$ cat src/rtl/modified_peres_unit.sv
// Registered bit-parallel array of modified Peres gates (C tied to 0): P = A, Q = A ^ B, R = A & B.
// Define MODIFIED_PERES_PIPE2_EN to add a second output register stage (2-cycle latency).
module modified_peres_unit #(
  parameter int unsigned WIDTH = 32
) (
  input  logic             clk,
  input  logic             rst_n,
  input  logic [WIDTH-1:0] A,
  input  logic [WIDTH-1:0] B,
  output logic [WIDTH-1:0] P,
  output logic [WIDTH-1:0] Q,
  output logic [WIDTH-1:0] R
);

  logic [WIDTH-1:0] p_d, q_d, r_d;
  logic [WIDTH-1:0] p_q, q_q, r_q;

  // Q/R form a per-bit half adder; P carries A so the gate stays reversible.
  always_comb begin
    p_d = A;
    q_d = A ^ B;
    r_d = A & B;
  end

  always_ff @(posedge clk or negedge rst_n) begin
    if (!rst_n) begin
      p_q <= '0;
      q_q <= '0;
      r_q <= '0;
    end else begin
      p_q <= p_d;
      q_q <= q_d;
      r_q <= r_d;
    end
  end

`ifdef MODIFIED_PERES_PIPE2_EN
  logic [WIDTH-1:0] p2_q, q2_q, r2_q;

  always_ff @(posedge clk or negedge rst_n) begin
    if (!rst_n) begin
      p2_q <= '0;
      q2_q <= '0;
      r2_q <= '0;
    end else begin
      p2_q <= p_q;
      q2_q <= q_q;
      r2_q <= r_q;
    end
  end

  assign P = p2_q;
  assign Q = q2_q;
  assign R = r2_q;
`else
  assign P = p_q;
  assign Q = q_q;
  assign R = r_q;
`endif

endmodule

$ cat config.mk
export PLATFORM = asap7
export DESIGN_NAME = modified_peres_unit
export DESIGN_NICKNAME = d
export VERILOG_FILES = /design/src/rtl/modified_peres_unit.sv
export SDC_FILE = /design/constraint.sdc
export NUM_CORES = 1
export LEC_CHECK = 0
export BUFFER_PORTS_ARGS = -buffer_cell BUFx2_ASAP7_75t_R
export CORE_MARGIN = 1
export CORE_UTILIZATION = 53
export CORNER = BC
export CTS_BUF_LIST = BUFx16f_ASAP7_75t_R
export DETAILED_ROUTE_END_ITERATION = 16
export PLACE_DENSITY = 0.87
export RECOVER_POWER = 50
export SYNTH_ARGS = -nofsm -noshare
export SYNTH_HDL_FRONTEND = slang
export SYNTH_SLANG_ARGS = --single-unit
$ cat constraint.sdc
# times in ps, capacitances in fF
create_clock -name clk -period 133 [get_ports clk]
set_clock_uncertainty 15 [all_clocks]
set_input_delay 26.6 -clock clk [delete_from_list [all_inputs] [get_ports clk]]
set_output_delay 26.6 -clock clk [all_outputs]
set_load 2 [all_outputs]
# [Yosys cells after proc, flatten, opt, wreduce, memory -nomap -nowiden]
# Index checks and enable logic that the tools add are counted.
[totals] reg_bits=96 wordCells=5 inputBits=66
[op_classes] n_bitwise=2
[ops] operator="$and 32x32->32" count=1
[ops] operator="$xor 32x32->32" count=1

# [Depth between registers and ports, before layout]
# Gate-level depths: netlist (run 1).
[depth] word_depth=1 mapped_depth=1 depth_no_buf=1

# [Least setup slack after synthesis (run 1)]
# Ideal clock, no wire load.
[synth_timing] path_type="register -> output" startpoint="reg p_q[0] (netlist: P[0])" endpoint="out P[0]" arrival_ps=46.3 path_stages_with_launch=2 path_buffers=0 t_required_ps=91.4 slack_ps=45.1 cell_sequence="DFFASRHQNx1 INVx1"
[synth_rtl] item="start: declaration" line="16" text="logic [WIDTH-1:0] p_q, q_q, r_q;"
[synth_rtl] item="start signal: assignment" line="31" text="p_q <= p_d;"
[synth_rtl] item="end: declaration" line="10" text="output logic [WIDTH-1:0] P,"
# No word-level cell between the ends.

# [Final worst setup path (run 1)]
[layout_timing] startpoint="reg p_q[15] (netlist: P[15])" endpoint="out P[15]"
# No word-level cell between the ends.

==> results.sh, run 1 <==
export IMPL_mostFrequentLayoutCell="BUFx2_ASAP7_75t_R"
export IMPL_final_cell_area_um2=82.9
export IMPL_antenna_diode_count=0
export IMPL_buffer_ports_inserted=161
export IMPL_grt_use_m2_pct=17.5
export IMPL_unrepaired_setup_endpoints_after_global_routing="true"
export IMPL_ant_nets=0
export IMPL_hold_ws_ps=-0.826
export IMPL_setup_tns_ps=-681
export IMPL_setup_ws_ps=-14.8
export IMPL_max_freq_ghz=6.76
export IMPL_first_pass_iteration_count_of_the_detailed_router=4
export IMPL_ys_seq_elements=96
export IMPL_synth_lib_cells_used_distinct=5
export IMPL_die_w_um=11.6
export IMPL_grt_busiest_layer="M3"
export IMPL_post_synth_design_cell_area_um2=49.0
export IMPL_placement_cell_area_um2=67.5
export IMPL_outcome="finished, violations left"
export IMPL_tritoncts="done"
export IMPL_layout_min_cycle_time_ps=148
export IMPL_pin_count_of_the_biggest_net_entering_global_routing=29
export IMPL_globalRouteTotalUtil_pct=11.1
export IMPL_synth_cells=257
export IMPL_routed_via_count_divided_by_cell_count=5.23
export IMPL_synth_top_cells_by_area="DFFASRHQNx1_ASAP7_75t_R, XOR2x1_ASAP7_75t_R, INVx1_ASAP7_75t_R, AND2x2_ASAP7_75t_R, TIEHIx1_ASAP7_75t_R"
export IMPL_rows=35
export IMPL_worst_setup_path_type="register to output pin"
export IMPL_clockBufferDepth=2
export IMPL_power_per_cell_area_nw_per_um2=30500
export IMPL_cts_buffers_inserted=9
export IMPL_cts_num_sinks=96
export IMPL_place_detailed_hpwl_um=727
export IMPL_ys_seq_area_share_pct=74.2
export IMPL_failed_checks="hold timing, setup timing"
export IMPL_worst_slew_pin_slew_ps=89.6
export IMPL_leakage_nw=39.8
export IMPL_design_die_area_um2=135
export IMPL_maxSlewHeadroom_pct=72.0
export IMPL_area_delta_synth_final_pct=69.1
export IMPL_io_pins=162
export IMPL_final_hold_viol_count=3
export IMPL_fp_dieH_um=11.6
export IMPL_cts_htree_levels=3
export IMPL_ir_worst_vdd_mv=19.7
export IMPL_cts_reportedPaths_clkPinSlew_ps=10
export IMPL_cp_max_fo=1
export IMPL_core_area_um2=90.3
export IMPL_yosys_warnings=1
export IMPL_hold_path_class="input port to register"
export IMPL_finalMaxSlewViolations=0
export IMPL_timing_critical_path_from_type="register"
export IMPL_max_cap_violations=0
export IMPL_setup_viol_count_final=96
export IMPL_dr_first_iter_drc_count=94
export IMPL_most_common_layout_cells="BUFx2_ASAP7_75t_R, DFFASRHQNx1_ASAP7_75t_R, TIEHIx1_ASAP7_75t_R, INVx1_ASAP7_75t_R, BUFx3_ASAP7_75t_R"
export IMPL_crit_end="P[15]"
export IMPL_area_share_of_the_largest_cell_type_after_synthesis_pct=74.2
export IMPL_finalNetCount=744
export IMPL_cts_setup_buffers=0
export IMPL_drcViolationCount=0
export IMPL_timing_critical_path_arrival_ps=106
export IMPL_cp_startpoint="P[15]$_DFF_PN0_"
export IMPL_grt_m4_usage_pct=6.09
export IMPL_synth_largest_area_cell="DFFASRHQNx1_ASAP7_75t_R"
export IMPL_worstHoldStart="B[29]"
export IMPL_route_detailed_wl_per_inst_um=1.84
export IMPL_syn_area_per_cell_um2=0.191
export IMPL_wl_mm=1.38
export IMPL_worst_endpoint_required_ps=91
export IMPL_area_of_the_multi_input_gates_um2=8.40
export IMPL_grt_first_pass_wirelength_mm=1.87
export IMPL_grt_pass1_vias=3959
export IMPL_pwr_total_mw=2.53
export IMPL_use_m3_pct=26.0
export IMPL_final_period_utilization_pct=111
export IMPL_whs_path_depth=3
export IMPL_cp_end_kind="output pin"
export IMPL_grt_ovfl_total=0
export IMPL_fraction_of_layout_cells_with_a_size_suffix_above_1_pct=53.1
export IMPL_route_vias_total=3932
export IMPL_routability_congestion_estimate=0.569
export IMPL_fillers=241
export IMPL_cts_root_buf="BUFx16f_ASAP7_75t_R"
export IMPL_sequential_cell_area_um2=36.4
export IMPL_floorplan_initialDensity_pct=54.3
[report_power, final]
part           total, mW  switching, mW  internal, mW
Sequential         0.949         0.0264         0.923
Clock               1.08          0.442         0.637
Combinational      0.498          0.232         0.266
Total               2.53          0.700          1.83
[critical path, cell delays in order (launching register included)]
cell,delay (ps)
DFFASRHQNx1_ASAP7_75t_R,44
INVx1_ASAP7_75t_R,10
BUFx3_ASAP7_75t_R,15
[flip-flops by register name, summed over array words and instances, names as in the netlist]
signal / cells
P: 32
R: 32
Q: 32
[timing repair]
action,in CTS,in global routing
hold buffers,122,27
setup endpoints to repair,96,96
hold endpoints to repair,102,24
resized for setup,96,0
[synthesized netlist by cell type]
library cell / instances
DFFASRHQNx1_ASAP7_75t_R: 96
INVx1_ASAP7_75t_R: 96
AND2x2_ASAP7_75t_R: 32
XOR2x1_ASAP7_75t_R: 32
TIEHIx1_ASAP7_75t_R: 1
[cells by family after synthesis]
logic type / share of synthesized area (%)
simple gates: 5.71
other cells: 0.0892
xor+xnor: 11.4
buf+inv: 8.56
flops: 74.2
[per-stage QoR]
| step | worst slack, ps | utilization, % | std cells |
|---|---|---|---|
| global route | -17.3 | 91.8 | 752 |
| global placement | 31.9 | 74.8 | 588 |
| detailed placement | 31.1 | 74.8 | 588 |
| floorplan | 45.1 | - | 352 |
| CTS | -8.02 | 89.8 | 725 |
| finish | -14.8 | 91.8 | 752 |
[layer usage]
layer / wire length (um) / up-vias / part of all wire (%)
M7: 0 / - / 0
M5: 82 / 0 / 5.9
M2: 334 / 2059 / 24
M3: 758 / 405 / 55
M6: 0 / 0 / 0
M4: 206 / 97 / 15
M1: - / 1371 / -
[worst min-delay path by stage]
| stage | end | slack, ps |
|---|---|---|
| 6_report | R[29]$_DFF_PN0_ | -0.8 |
| 5_1_grt | R[25]$_DFF_PN0_ | -0.4 |
| 4_1_cts | Q[12]$_DFF_PN0_ | -16 |
| 3_5_place_dp | P[2]$_DFF_PN0_ | 16 |
| 3_3_place_gp | Q[2]$_DFF_PN0_ | 16 |
| 2_1_floorplan | P[0]$_DFF_PN0_ | -5 |
[cell type report]
cell class | instances | share of cell area, %
well taps | 70 | 2.46
clock inverters | 6 | 0.545
inverters | 96 | 5.06
clock buffers | 9 | 3.48
repair buffers | 315 | 29.4
multi-input cells | 64 | 10.1
flip-flops and latches | 96 | 43.9
tie cells | 96 | 5.06
(Power assumes the default switching activity.)
==> inputs of run 2 (changes only) <==
--- a/config.mk
+++ b/config.mk
@@ -12,7 +12,6 @@
 export CTS_BUF_LIST = BUFx16f_ASAP7_75t_R
 export DETAILED_ROUTE_END_ITERATION = 16
 export PLACE_DENSITY = 0.87
-export RECOVER_POWER = 50
 export SYNTH_ARGS = -nofsm -noshare
 export SYNTH_HDL_FRONTEND = slang
 export SYNTH_SLANG_ARGS = --single-unit
==> results.sh, run 2 (synthesis results as in run 1) <==
export IMPL_die_w_um=11.6
export IMPL_hold_path_class="input port to register"
export IMPL_grt_ovfl_total=0
export IMPL_setup_ws_ps=-15.3
export IMPL_max_freq_ghz=6.74
export IMPL_fillers=236
export IMPL_ir_worst_vdd_mv=19.7
export IMPL_p_comb_share_pct=19.8
export IMPL_most_common_layout_cells="BUFx2_ASAP7_75t_R, BUFx3_ASAP7_75t_R, DFFASRHQNx1_ASAP7_75t_R, TIEHIx1_ASAP7_75t_R, INVx1_ASAP7_75t_R"
export IMPL_first_pass_iteration_count_of_the_detailed_router=4
export IMPL_dr_first_iter_drc_count=85
export IMPL_area_of_the_multi_input_gates_um2=8.40
export IMPL_detailedPlace_worstSlack_ps=31.1
export IMPL_route_detailed_wl_per_inst_um=1.83
export IMPL_share_clk_of_total_power_pct=42.6
export IMPL_numPlacedInstances=588
export IMPL_cts_root_buf="BUFx16f_ASAP7_75t_R"
export IMPL_power_per_cell_area_nw_per_um2=30400
export IMPL_setup_tns_ps=-700
export IMPL_cts_htree_levels=3
export IMPL_setup_viol_count_final=96
export IMPL_routed_via_count_divided_by_cell_count=5.16
export IMPL_cts_num_sinks=96
export IMPL_timing_critical_path_arrival_ps=107
export IMPL_grt_pass1_vias=3959
export IMPL_antenna_diode_count=0
export IMPL_hold_ws_ps=-1.06
export IMPL_final_hold_viol_count=4
export IMPL_max_cap_violations=0
export IMPL_final_period_utilization_pct=112
export IMPL_worst_setup_path_type="register to output pin"
export IMPL_area_delta_synth_final_pct=69.5
export IMPL_globalRouteTotalUtil_pct=11.1
export IMPL_cp_max_fo=1
export IMPL_worstHoldStart="B[29]"
export IMPL_finalNetCount=744
export IMPL_leakage_nw=40.0
export IMPL_worst_endpoint_required_ps=91
export IMPL_cp_startpoint="P[15]$_DFF_PN0_"
export IMPL_fraction_of_layout_cells_with_a_size_suffix_above_1_pct=53.1
export IMPL_worst_slew_pin_slew_ps=41.5
export IMPL_route_vias_total=3883
export IMPL_floorplan_initialDensity_pct=54.3
export IMPL_rows=35
export IMPL_pwr_share_seq_pct=37.6
export IMPL_ant_nets=0
export IMPL_layout_min_cycle_time_ps=148
export IMPL_cp_end_kind="output pin"
export IMPL_finalMaxSlewViolations=0
export IMPL_timing_critical_path_from_type="register"
export IMPL_mostFrequentLayoutCell="BUFx2_ASAP7_75t_R"
export IMPL_io_pins=162
export IMPL_fp_dieH_um=11.6
export IMPL_wl_mm=1.38
export IMPL_finish_cell_count_without_fillers=752
export IMPL_clockBufferDepth=2
export IMPL_place_detailed_hpwl_um=727
export IMPL_tritoncts="done"
export IMPL_failed_checks="hold timing, setup timing"
export IMPL_pin_count_of_the_biggest_net_entering_global_routing=29
export IMPL_buffer_ports_inserted=161
export IMPL_cts_reportedPaths_clkPinSlew_ps=10
export IMPL_power_switching_uw=699
export IMPL_p_int_mw=1.83
export IMPL_switching_share_pct=27.7
export IMPL_routability_congestion_estimate=0.569
export IMPL_core_area_um2=90.3
export IMPL_grt_first_pass_wirelength_mm=1.87
export IMPL_drcViolationCount=0
export IMPL_sequential_cell_area_um2=36.4
export IMPL_unrepaired_setup_endpoints_after_global_routing="true"
export IMPL_design_die_area_um2=135
export IMPL_outcome="finished, violations left"
export IMPL_maxSlewHeadroom_pct=87.0
export IMPL_cts_buffers_inserted=9
export IMPL_pwr_total_mw=2.53
run 2: changes by cell type in the layout (fill, tap and decap cells not counted):
cell,change
BUFx2_ASAP7_75t_R,-5
BUFx3_ASAP7_75t_R,+3
BUFx6f_ASAP7_75t_R,+2
run 2: timing repair:
| item | in CTS | in global routing |
|---|---|---|
| setup endpoints to repair | 96 | 96 |
| endpoints found under the hold margin | 102 | 24 |
| hold buffers | 122 | 27 |
| pin swaps | 0 | 0 |
| gates resized for setup | 96 | 0 |
| setup buffers | 0 | 0 |
run 2: cell type report:
type	instances	share of cell area, %
tap	70	2.46
inverter	96	5.05
clock buffer	9	3.47
tie	96	5.05
timing repair buffer	315	29.5
clock inverter	6	0.544
sequential	96	43.8
multi-input combinational	64	10.1
run 2: per-layer routing:
layer	part of all wire, %	GRT usage [%]	up-vias	wire length (um)
M5	6.0	4.47	0	83
M2	25	17.5	2032	338
M1	-	-	1374	-
M6	0	0	0	0
M7	0	0	-	0
M3	55	26.0	379	756
M4	14	6.09	98	197
run 2: final timing paths:
| kind | end | slack (ps) | cells after the start |
|---|---|---|---|
| max | P[15] | -15 | 2 |
| min | R[29]$_DFF_PN0_ | -1 | 3 |
| min in group asynchronous | P[13]$_DFF_PN0_ | 4 | 3 |
| max in group asynchronous | R[23]$_DFF_PN0_ | 74 | 3 |
run 2: power groups by stage:
stage,Combinational [mW],Clock [mW],Sequential (mW)
CTS,0.469,1.07,0.946
global placement,0.352,0,0.959
floorplan,0.163,0,0.958
detailed placement,0.358,0,0.961
global route,0.522,1.11,0.951
finish,0.501,1.08,0.949
run 2: worst max-delay path, stage by stage, from the launching register on:
cell and delay, ps:
DFFASRHQNx1_ASAP7_75t_R 44, INVx1_ASAP7_75t_R 10, BUFx3_ASAP7_75t_R 15
run 2: through the flow:
step	utilization (%)	instance area, um^2
final	92.0	83.1
after global routing	92.0	83.1
after CTS	89.8	81.2
after detailed placement	74.8	67.5
after global placement	74.8	67.5
after floorplan	-	53.2
